**config.mk**
```make
export PLATFORM = asap7
export DESIGN_NAME = ahb_slave_mux
export DESIGN_NICKNAME = d
export VERILOG_FILES = /design/src/rtl/ahb_slave_mux.sv
export SDC_FILE = /design/constraint.sdc
export NUM_CORES = 1
export LEC_CHECK = 0
export BUFFER_PORTS_ARGS = -buffer_cell BUFx2_ASAP7_75t_R
export CAP_MARGIN = 20
export CORE_MARGIN = 1
export CORE_UTILIZATION = 24
export CORNER = WC
export CTS_CLUSTER_DIAMETER = 20
export DETAILED_ROUTE_END_ITERATION = 6
export PLACE_DENSITY = 0.82
export SLEW_MARGIN = 10
export SYNTH_ARGS = -nofsm -noshare
export SYNTH_HDL_FRONTEND = slang
export SYNTH_SLANG_ARGS = --single-unit
```
**constraint.sdc**
```tcl
# times in ps, capacitances in fF
create_clock -name HCLK -period 305 [get_ports HCLK]
set_clock_uncertainty 15 [all_clocks]
set_input_delay 15.25 -clock HCLK [delete_from_list [all_inputs] [get_ports HCLK]]
set_output_delay 15.25 -clock HCLK [all_outputs]
set_load 2 [all_outputs]
```
**src/rtl/ahb_slave_mux.sv**
```systemverilog
// AHB-Lite address decoder and data-phase response multiplexer for the DES and default slaves.
// Optional stall watchdog: define AHB_MUX_TIMEOUT_EN to enable.
module ahb_slave_mux #(
    parameter logic [31:0] DES_BASE = 32'h0000_0000,
    parameter logic [31:0] DES_MASK = 32'hFFFF_F000,
    parameter int          TIMEOUT  = 16
) (
    input  logic        HCLK,
    input  logic        HRESET,
    input  logic [31:0] HADDR,
    input  logic [1:0]  HTRANS,
    input  logic        HREADYOUT_DES,
    input  logic        HRESP_DES,
    input  logic [63:0] HRDATA_DES,
    input  logic        HREADYOUT_DEF,
    input  logic        HRESP_DEF,
    input  logic [63:0] HRDATA_DEF,
    output logic        HSEL_DES,
    output logic        HSEL_DEF,
    output logic        HREADY,
    output logic        HRESP,
    output logic [63:0] HRDATA
);

    typedef enum logic [2:0] {NONE, DES, DEF, ERR1, ERR2} dsel_t;

    dsel_t dsel;
    dsel_t dsel_nxt;
    logic  unused_htrans0;

    // Only HTRANS[1] distinguishes a real transfer from IDLE/BUSY.
    assign unused_htrans0 = HTRANS[0];

    assign HSEL_DES = ((HADDR & DES_MASK) == DES_BASE);
    assign HSEL_DEF = ~HSEL_DES;

    always_comb begin
        HREADY = 1'b1;
        HRESP  = 1'b0;
        HRDATA = '0;
        unique case (dsel)
            DES: begin
                HREADY = HREADYOUT_DES;
                HRESP  = HRESP_DES;
                HRDATA = HRDATA_DES;
            end
            DEF: begin
                HREADY = HREADYOUT_DEF;
                HRESP  = HRESP_DEF;
                HRDATA = HRDATA_DEF;
            end
            ERR1: begin
                HREADY = 1'b0;
                HRESP  = 1'b1;
            end
            ERR2: begin
                HRESP  = 1'b1;
            end
            default: ;
        endcase
    end

`ifdef AHB_MUX_TIMEOUT_EN
    localparam int CNT_W = $clog2(TIMEOUT + 1);

    logic             slave_stall;
    logic             wdog_hit;
    logic [CNT_W-1:0] stall_cnt;

    assign slave_stall = ((dsel == DES) || (dsel == DEF)) && !HREADY;
    // Fires on the TIMEOUT-th consecutive stalled cycle, so ERR1 follows it directly.
    assign wdog_hit    = slave_stall && (stall_cnt == CNT_W'(TIMEOUT - 1));

    always_ff @(posedge HCLK or posedge HRESET) begin
        if (HRESET)
            stall_cnt <= '0;
        else if (HREADY)
            stall_cnt <= '0;
        else if (slave_stall && (stall_cnt != CNT_W'(TIMEOUT)))
            stall_cnt <= stall_cnt + 1'b1;
    end
`else
    logic [31:0] unused_timeout;
    assign unused_timeout = 32'(TIMEOUT);
`endif

    always_comb begin
        dsel_nxt = dsel;
        if (HREADY)
            dsel_nxt = HTRANS[1] ? (HSEL_DES ? DES : DEF) : NONE;
`ifdef AHB_MUX_TIMEOUT_EN
        if (dsel == ERR1)
            dsel_nxt = ERR2;
        else if (wdog_hit)
            dsel_nxt = ERR1;
`endif
    end

    always_ff @(posedge HCLK or posedge HRESET) begin
        if (HRESET)
            dsel <= NONE;
        else
            dsel <= dsel_nxt;
    end

endmodule
```
Yosys cells after proc, flatten, opt, wreduce, memory -nomap -nowiden
Index checks and enable logic that the tools add are counted.
{ "classes": {"n_addsub": 0, "n_mul": 0, "n_div": 0, "n_lt_le_gt_ge": 0, "eq_ne": 4, "n_shift": 0, "mux": 5, "n_bitwise": 1, "n_reduce_logical": 2} }
{ "op_table": {"columns": ["cell", "n"], "rows": [
  ["case mux 64 bit (2 select lines)", 1],
  ["logical NOT 32 bit", 1],
  ["equality test 3 x 2 -> 1 bit (second input constant)", 2],
  ["case mux 1 bit (3 select lines)", 2],
  ["2-to-1 mux 2 bit", 2],
  ["equality test 3 x 1 -> 1 bit (second input constant)", 1],
  ["equality test 3 bit (second input constant)", 1],
  ["OR reduction 2 bit", 1],
  ["NOT 1 bit", 1]
]} }
{ "word_totals": {"reg_bits": 3, "latch_bits": 0, "ramBits": 0, "romBits": 0, "inputBits": 168, "output_inout_bits": 68, "word_cells": 13, "memories": 0} }

Depth between registers and ports, before layout
Gate-level depths: netlist of the first run.
{ "depth": {"word_depth": 3, "ltp_mapped": 5, "ltp_nobuf": 5} }

Worst setup path after synthesis of the first run
OpenSTA, ideal clock, no wires.
{ "synth_path": {"path_kind": "reg-to-output", "from": "register dsel[0]", "to": "output port HRDATA[10]", "arrival_time_ps": 278.2, "t_required_ps": 274.8, "slack_ps": -3.4, "stages_incl_launch_ff": 5, "path_buffers": 1, "path_cell_list": "DFFASRHQNx1 -> INVx1 -> AND2x2 -> BUFx2 -> AO22x1"} }
{ "synth_via": {"elab_chain_cells": 2, "word_cells_on_any_way": 3, "cone_classes": "eq/ne: 2; mux: 1"} }
{ "synth_rtl": {"columns": ["element", "line", "rtl"], "rows": [
  ["start: declaration", "27", "dsel_t dsel;"],
  ["start signal: assignment", "103", "dsel <= dsel_nxt;"],
  ["equality test 3 x 2 -> 1 bit or equality test 3 x 1 -> 1 bit (tied branches)", "41", "unique case (dsel)"],
  ["case mux 64 bit (2 select lines) *", "41", null],
  ["end: declaration", "22", "output logic [63:0] HRDATA"]
]} }
Mark *: on every way between the ends. The rest lies on a longest branch, timed or not.

Worst setup path after layout of the first run
{ "layout_path": {"from": "register dsel[1]", "to": "output port HRDATA[5]"} }
Same word-level chain as after synthesis.

==> metrics.cfg, run 1 <==
[timing]
hold_viol = 0
min_period_over_period_pct = 117
clock.fmax_mhz = 2810
final-max-slew-violation-count = 0
setup_violations = 68
worst_pin_slew_ps = 60.8
rsz0062_at_grt = yes
fin_tns_setup_ps = -3015
timing.hold.ws_ps = 9.19
min_period_ps = 356
setup_ws_ps = -50.6
slew_headroom_pct = 81.0

[placed_design]
dpl.cell_count = 374
gp_congestion = 0.591
dp_hpwl_um = 689
port_buffers = 222
placed_cell_area_um2 = 30.3

[global_route]
grt_max_degree = 19
grt_pass1_vias = 2537
grt_pass1_wl_mm = 1.22
grt-ovfl-total = 0
track_usage_pct = 12.1

[yosys]
synth_area_um2 = 12.1
yosys-top-cells-area = AO22x1 69%, BUFx2 7.2%, DFFASRHQNx1 6.3%, OR4x1 3.4%, AND2x2 2.2%
seq_area_frac_synth_pct = 6.27
ys_types = 15
ys_ff_latch = 2
syn_area_per_cell_um2 = 0.120
ys_warn_count = 1
yosys.area.top_type = AO22x1
yosysTopAreaCellShare_pct = 69.5
syn_inst = 101

[detailed_routing]
final_antenna_net_count = 0
via_count = 2468
wire_per_inst_um = 2.28
drt_first_pass_iters = 4
drt_first_iter_violations = 25
drc = 0
vias_per_cell = 6.30
drt-total-wl_um = 894

[worst_setup_path]
start_kind = flop
critPathKind = flop to output pin
crit_fanout = 9
cp_data_arrival_time_ps = 325
worstPathRequired_ps = 275
worst_setup_path_end_kind = output pin

[layout]
regMostFlops = dsel
fin_cells = 392
drive_gt1_share_pct = 87.7
reg_top3 = dsel x2
area_growth_pct = 203
design_area_um2 = 36.6
layout.nets = 512
final_util_pct = 77.2
largest_reg_flops = 2
diodes = 0

[cts]
clock_path_buffers = 2
h-tree-depth = 1
cts-root-buf = BUFx2
numClockSinks = 2
cts_buffers = 3
cts_tree = done
path_clk_slew_ps = 11
clk_latency_ps = 48

[floorplan]
start_util_pct = 25.5
rows = 25
ios = 236
die_w_um = 9.10
dieArea_um2 = 82.7
core_area_um2 = 47.4
die_h_um = 9.10

[power]
power_density_nw_per_um2 = 3400
p_leak_nw = 590
peakVddDrop_v = 0.000735

[outcome]
outcome = finished with violations
failed_checks = negative setup slack

[run]
max-cap-violations = 0

[min_path]
min_path_type = input pin to asynchronous set/reset pin

==> routing by layer <==
layer | global-route usage, % | vias up | routed length, um
M1 | - | 913 | -
M2 | 20.8 | 1149 | 232
M3 | 22.8 | 276 | 383
M4 | 7.96 | 130 | 157
M5 | 8.38 | 0 | 120
M6 | 0 | 0 | 0
M7 | 0 | - | 0
==> final timing paths <==
check / startpoint / endpoint / slack [ps] / cells after the start
worst max-delay path: dsel[1] / HRDATA[5] / -51 / 5
worst min-delay path: HRESET / dsel[0] / 9 / 4
worst max register to register: dsel[1] / dsel[1] / -29 / 7
worst min register to register: dsel[0] / dsel[0] / 159 / 4
max in group asynchronous: HRESET / dsel[1] / 249 / 4
min in group HCLK: HTRANS[1] / dsel[0] / 15 / 3
==> per-stage QoR <==
step | total power, W | setup WS, ps
6_report | 0.000124 | -50.6
5_1_grt | 0.000129 | -61.2
4_1_cts | 0.000118 | -48.9
3_5_place_dp | 0.0000850 | -7.30
3_3_place_gp | 0.0000845 | -2.61
2_1_floorplan | 0.0000366 | 6.85
==> power by group <==
part           switching [W]  internal [W]
Clock             0.00000322    0.00000763
Combinational      0.0000378     0.0000704
Sequential       0.000000172    0.00000463
Total              0.0000412     0.0000826
==> cell families after synthesis <==
logic type | share of synthesized area (%)
AO/OA/AOI/OAI | 75.4
buffers and inverters | 9.53
AND/OR/NAND/NOR | 8.44
flip-flops | 6.27
other | 0.362
==> worst max-delay path, cell delays in order (launching register included) <==
cell	delay [ps]
DFFASRHQNx1	89
BUFx3	40
AND2x6	42
BUFx6f	32
AO22x1	42
BUFx3	32
==> Yosys cell counts, drive strengths merged <==
cell,number
AO21,3
AND2,3
BUF,12
OR3,1
OR5,1
TIEHI,1
AOI21,2
OA21,2
AO22,64
OR4,4
NOR2,1
INV,5
DFFASRHQN,2
==> placed cells by master, fill, tap and decap left out, drive strengths merged <==
| cell | instances |
|---|---|
| BUF | 251 |
| TIEHI | 2 |
| AO21 | 3 |
| OR3 | 1 |
| AO22 | 64 |
| INV | 5 |
| OR4 | 4 |
| OA21 | 2 |
| AOI21 | 2 |
| DFFASRHQN | 2 |
| NOR2 | 1 |
| OR5 | 1 |
| AND2 | 4 |
==> timing repair <==
item,CTS,global route
endpoints found under the setup margin,66,68
setup buffers,3,2
hold endpoints to repair,2,0
gates resized for setup,141,27
pin swaps,19,3
hold buffers,2,0
gates cloned,8,0
==> cell type report <==
class | instances | area [um^2]
Fill cell | 253 | 10.8
Inverter | 5 | 0.292
Clock buffer | 3 | 0.219
Multi-Input combinational cell | 82 | 11.0
Tie cell | 2 | 0.0875
Sequential cell | 2 | 0.758
Tap cell | 50 | 1.46
Timing Repair Buffer | 248 | 22.8
No activity file was read; power rests on OpenSTA's default activity.
==> run 2: changes to the inputs <==
==> constraint.sdc (replaced) <==
# times in ps, capacitances in fF
create_clock -name HCLK -period 305 [get_ports HCLK]
set_clock_uncertainty 15 [all_clocks]
set_input_delay 45.75 -clock HCLK [delete_from_list [all_inputs] [get_ports HCLK]]
set_output_delay 45.75 -clock HCLK [all_outputs]
set_load 2 [all_outputs]
==> metrics.cfg, run 2 (synthesis gave the netlist of run 1 again) <==
[outcome]
outcome = finished with violations  ; unchanged
failed_checks = negative setup slack  ; unchanged

[placed_design]
dp_hpwl_um = 699  ; was 689 um
port_buffers = 222  ; unchanged
dpl.cell_count = 376  ; was 374
placed_cell_area_um2 = 31.5  ; was 30.3 um^2
gp_congestion = 0.577  ; was 0.591

[layout]
design_area_um2 = 36.2  ; was 36.6 um^2
final_cell_mix = 181 x BUFx2, 63 x AO22x2, 54 x BUFx6f  ; was 168 x BUFx2, 47 x BUFx6f, 39 x AO22x2, 31 x BUFx3, 25 x AO22x1
largest_reg_flops = 2  ; unchanged
drive_gt1_share_pct = 94.9  ; was 87.7%
final_util_pct = 76.5  ; was 77.2%
num-fill-cells = 227  ; was 253
fin_cells = 383  ; was 392
final_common_cell = BUFx2  ; unchanged
regMostFlops = dsel  ; unchanged
layout.nets = 503  ; was 512
area_growth_pct = 200  ; was 203%
reg_top3 = dsel x2  ; unchanged
diodes = 0  ; unchanged

[detailed_routing]
drc = 0  ; unchanged
vias_per_cell = 6.11  ; was 6.30
drt-total-wl_um = 818  ; was 894 um
final_antenna_net_count = 0  ; unchanged
drt_first_pass_iters = 3  ; was 4
via_count = 2339  ; was 2468
drt_first_iter_violations = 39  ; was 25
wire_per_inst_um = 2.14  ; was 2.28 um

[run]
max-cap-violations = 0  ; unchanged

[cts]
cts_buffers = 3  ; unchanged
cts_tree = done  ; unchanged
clock_path_buffers = 2  ; unchanged
cts-root-buf = BUFx2  ; unchanged
clk_latency_ps = 48  ; about the same
path_clk_slew_ps = 11  ; about the same
numClockSinks = 2  ; unchanged
h-tree-depth = 1  ; unchanged

[timing]
rsz0062_at_grt = yes  ; unchanged
min_period_ps = 386  ; was 356 ps
final-max-slew-violation-count = 0  ; unchanged
setup_violations = 70  ; was 68
worst_pin_slew_ps = 60.3  ; was 60.8 ps
setup_ws_ps = -81.3  ; was -50.6 ps
slew_headroom_pct = 81.2  ; was 81.0%
hold_viol = 0  ; unchanged
fin_tns_setup_ps = -5027  ; was -3015 ps
min_period_over_period_pct = 127  ; was 117%
clock.fmax_mhz = 2590  ; was 2810 MHz

[worst_setup_path]
worstPathRequired_ps = 244  ; was 275 ps
critPathKind = flop to output pin  ; unchanged
cp_data_arrival_time_ps = 326  ; was 325 ps
start_kind = flop  ; unchanged
worst_setup_path_end_kind = output pin  ; unchanged
crit_fanout = 20  ; was 9

[power]
power_density_nw_per_um2 = 3540  ; was 3400 nW/um^2
p_leak_nw = 568  ; was 590 nW
peakVddDrop_v = 0.000837  ; was 0.000735 V

[floorplan]
start_util_pct = 25.5  ; unchanged
dieArea_um2 = 82.7  ; unchanged
die_h_um = 9.10  ; unchanged
rows = 25  ; unchanged
die_w_um = 9.10  ; unchanged
ios = 236  ; unchanged
core_area_um2 = 47.4  ; unchanged

[global_route]
grt_max_degree = 21  ; was 19
grt-ovfl-total = 0  ; unchanged
grt_pass1_wl_mm = 1.17  ; was 1.22 mm
grt_pass1_vias = 2445  ; was 2537
track_usage_pct = 11.4  ; was 12.1%

[min_path]
min_path_type = input pin to asynchronous set/reset pin  ; unchanged

run 2: cell count changes in the layout (fill, tap and decap cells not counted), moves of 7 or more:
cell,previous run,this run
AO22x1,25,1
AO22x2,39,63
BUFx2,168,181
BUFx3,31,4
BUFx6f,47,54
run 2: final timing paths:
path	start	endpoint	slack, ps	depth (start not counted)
setup / recovery	dsel[0]	HRDATA[12]	-81	5
max in group asynchronous	HRESET	dsel[1]	245	3
hold / removal	HRESET	dsel[0]	14	3
hold reg to reg	dsel[1]	dsel[1]	138	3
min in group HCLK	HREADYOUT_DEF	dsel[1]	30	3
setup reg to reg	dsel[0]	dsel[1]	-9	6
run 2: power by group:
part / internal, W / switching [W] / total [W]
Clock: 0.00000763 / 0.00000322 / 0.0000109
Sequential: 0.00000463 / 0.000000369 / 0.00000500
Combinational: 0.0000737 / 0.0000381 / 0.000112
run 2: stage by stage:
| stage | setup WS, ps | hold slack, ps | total power [W] |
|---|---|---|---|
| 2_1_floorplan | -9.37 | 11.6 | 0.0000447 |
| 3_3_place_gp | -42.9 | 38.3 | 0.0000931 |
| 3_5_place_dp | -47.1 | 38.9 | 0.0000940 |
| 4_1_cts | -80.6 | 14.3 | 0.000125 |
| 5_1_grt | -92.1 | 14.2 | 0.000132 |
| 6_report | -81.3 | 14.4 | 0.000128 |
run 2: routing by layer:
metal	global-route usage (%)	vias up	routed length, um
M5	6.98	0	100
M2	19.9	1056	223
M1	-	894	-
M6	0	0	0
M3	21.3	281	332
M4	8.16	108	161
M7	0	-	0
run 2: layout make-up:
| cell class | instances | area [um^2] | area share [%] |
|---|---|---|---|
| inverter | 5 | 0.306 | 0.845 |
| tie | 2 | 0.0875 | 0.241 |
| timing repair buffer | 240 | 22.2 | 61.4 |
| sequential | 2 | 0.758 | 2.09 |
| tap | 50 | 1.46 | 4.02 |
| clock buffer | 3 | 0.219 | 0.603 |
| multi-input combinational | 81 | 11.2 | 30.8 |
run 2: critical path, cell delays in order, from the launching register on:
cell and delay [ps]:
DFFASRHQNx1 104, INVx2 23, AND2x4 38, BUFx6f 39, AO22x2 38, BUFx2 32
run 2: repair_timing:
item,in CTS,in global routing
setup buffers,3,0
hold endpoints to repair,2,0
setup endpoints to repair,68,70
pin swaps,3,0
hold buffers,1,0
gates resized for setup,97,18
==> run 3: changes to the inputs <==
--- a/config.mk
+++ b/config.mk
@@ -7,12 +7,13 @@
 export LEC_CHECK = 0
 export BUFFER_PORTS_ARGS = -buffer_cell BUFx2_ASAP7_75t_R
 export CAP_MARGIN = 20
+export CORE_ASPECT_RATIO = 1.5
 export CORE_MARGIN = 1
-export CORE_UTILIZATION = 24
+export CORE_UTILIZATION = 26
 export CORNER = WC
 export CTS_CLUSTER_DIAMETER = 20
 export DETAILED_ROUTE_END_ITERATION = 6
-export PLACE_DENSITY = 0.82
+export PLACE_DENSITY = 0.88
 export SLEW_MARGIN = 10
 export SYNTH_ARGS = -nofsm -noshare
 export SYNTH_HDL_FRONTEND = slang
==> constraint.sdc (replaced) <==
# times in ps, capacitances in fF
create_clock -name HCLK -period 500 [get_ports HCLK]
set_clock_uncertainty 15 [all_clocks]
set_input_delay 75 -clock HCLK [delete_from_list [all_inputs] [get_ports HCLK]]
set_output_delay 75 -clock HCLK [all_outputs]
set_load 2 [all_outputs]
==> metrics.cfg, run 3 (synthesis gave the netlist of run 1 again) <==
[outcome]
outcome = finished clean  ; was finished with violations

[timing]
hold_viol = 0  ; unchanged
min_period_over_period_pct = 94.8
clock.fmax_mhz = 2110
setup_violations = 0  ; was 70
min_period_ps = 474
slew_headroom_pct = 79.6  ; was 81.2%
worst_pin_slew_ps = 65.3  ; was 60.3 ps
rsz0062_at_grt = no  ; was yes
final-max-slew-violation-count = 0  ; unchanged
fin_tns_setup_ps = 0  ; was -5027 ps

[cts]
path_clk_slew_ps = 11  ; about the same
h-tree-depth = 1  ; unchanged
cts-root-buf = BUFx2  ; unchanged
cts_tree = done  ; unchanged
clk_latency_ps = 48  ; about the same
cts_buffers = 3  ; unchanged
clock_path_buffers = 2  ; unchanged
cts_hold_buf = 0  ; was 1
numClockSinks = 2  ; unchanged

[layout]
regMostFlops = dsel  ; unchanged
final_cell_mix = 225 x BUFx2, 64 x AO22x1, 4 x INVx1, 4 x OR4x1  ; was 181 x BUFx2, 63 x AO22x2, 54 x BUFx6f
design_area_um2 = 30.1  ; was 36.2 um^2
final_common_cell = BUFx2  ; unchanged
drive_gt1_share_pct = 74.4  ; was 94.9%
diodes = 0  ; unchanged
layout.nets = 490  ; was 503
num-fill-cells = 255  ; was 227
reg_top3 = dsel x2  ; unchanged
largest_reg_flops = 2  ; unchanged
area_growth_pct = 149  ; was 200%

[detailed_routing]
drc = 0  ; unchanged
wl_m4_um = 155  ; was 161 um
final_antenna_net_count = 0  ; unchanged
m2Wirelength_um = 197  ; was 223 um
vias_per_cell = 5.89  ; was 6.11
drt_first_iter_violations = 23  ; was 39
drt_first_pass_iters = 4  ; was 3
wire_per_inst_um = 1.97  ; was 2.14 um
via_count = 2240  ; was 2339
wl_m3_um = 307  ; was 332 um
drt-total-wl_um = 749  ; was 818 um

[floorplan]
core_area_um2 = 44.6  ; was 47.4 um^2
rows = 30  ; was 25
ios = 236  ; unchanged
dieArea_um2 = 78.3  ; was 82.7 um^2
die_h_um = 10.4  ; was 9.10 um
start_util_pct = 27.1  ; was 25.5%
die_w_um = 7.57  ; was 9.10 um

[placed_design]
port_buffers = 222  ; unchanged
gp_congestion = 0.553  ; was 0.577
dp_hpwl_um = 679  ; was 699 um
placed_cell_area_um2 = 29.8  ; was 31.5 um^2

[worst_setup_path]
critPathKind = flop to output pin  ; unchanged
worst_setup_path_end_kind = output pin  ; unchanged
crit_path_top_delay_cell = DFFASRHQNx1  ; unchanged
start_kind = flop  ; unchanged
cp_data_arrival_time_ps = 384  ; was 326 ps
path_buf_inv = 3  ; unchanged
crit_fanout = 18  ; was 20
worstPathRequired_ps = 410  ; was 244 ps
path_delay_family = buffers and inverters  ; was flip-flops
cpPeakStageDelay_ps = 104  ; about the same
crit_path_cell_trace = INVx1 > AND2x4 > BUFx3 > AO22x1 > BUFx2  ; was INVx2 > AND2x4 > BUFx6f > AO22x2 > BUFx2

[global_route]
grt_max_degree = 30  ; was 21
grt_pass1_vias = 2223  ; was 2445
grt_pass1_wl_mm = 1.09  ; was 1.17 mm
track_usage_pct = 10.7  ; was 11.4%
grt-ovfl-total = 0  ; unchanged

[power]
p_leak_nw = 345  ; was 568 nW
total_power_w = 0.0000571  ; was 0.000128 W
peakVddDrop_v = 0.000766  ; was 0.000837 V
power_density_nw_per_um2 = 1900  ; was 3540 nW/um^2

[min_path]
min_path_type = input pin to asynchronous set/reset pin  ; unchanged

[run]
max-cap-violations = 0  ; unchanged

## run 3: changes by cell type in the layout (fill, tap and decap cells not counted)
cell     change
AO22x2      -63
BUFx3        -2
INVx2        -2
INVx1        +2
BUFx5        +1
BUFx12f      -4
AO22x1      +63
BUFx6f      -52
BUFx2       +44
## run 3: cell type report
type | count | area [um^2] | area share [%]
Multi-Input combinational cell | 81 | 10.2 | 34.0
Tap cell | 60 | 1.75 | 5.81
Clock buffer | 3 | 0.219 | 0.726
Timing Repair Buffer | 227 | 16.8 | 55.7
Sequential cell | 2 | 0.758 | 2.52
Inverter | 5 | 0.277 | 0.920
Tie cell | 2 | 0.0875 | 0.291
## run 3: stage by stage
| step | hold WS [ps] | instances | worst slack [ps] | utilization [%] |
|---|---|---|---|---|
| 3_3_place_gp | 67.3 | 377 | 64.1 | 66.7 |
| 4_1_cts | 16.1 | 380 | 8.66 | 67.2 |
| 6_report | 16.3 | 380 | 26.2 | 67.5 |
| 5_1_grt | 17.4 | 380 | 11.3 | 67.5 |
| 2_1_floorplan | 40.8 | 102 | 132 | - |
| 3_5_place_dp | 67.7 | 377 | 61.4 | 66.7 |
## run 3: worst paths after layout
| kind | startpoint | end | slack, ps | cells past startpoint |
|---|---|---|---|---|
| setup / recovery | dsel[0] | HRDATA[25] | 26 | 5 |
| hold / removal | HRESET | dsel[0] | 16 | 2 |
| setup reg to reg | dsel[0] | dsel[1] | 216 | 4 |
| hold reg to reg | dsel[0] | dsel[1] | 111 | 2 |
| max in group asynchronous | HRESET | dsel[1] | 438 | 2 |
| min in group HCLK | HREADYOUT_DEF | dsel[1] | 62 | 3 |
## run 3: report_power, final
| part | internal, W | total [W] | leakage [nW] | switching (W) |
|---|---|---|---|---|
| clock network | 0.00000466 | 0.00000673 | 2.83 | 0.00000206 |
| logic | 0.0000282 | 0.0000473 | 337 | 0.0000188 |
| registers | 0.00000282 | 0.00000306 | 4.34 | 0.000000235 |
| total | 0.0000357 | 0.0000571 | 345 | 0.0000211 |
## run 3: timing repair
action	in CTS	in global routing
setup buffers	0	0
setup endpoints to repair	0	18
resized for setup	0	2
## run 3: layer usage
metal	vias up	GRT usage [%]	part of all wire, %
M3	258	19.6	41
M4	109	9.14	21
M7	-	0	0
M5	0	6.48	12
M6	0	0	0
M1	868	-	-
M2	1005	17.8	26
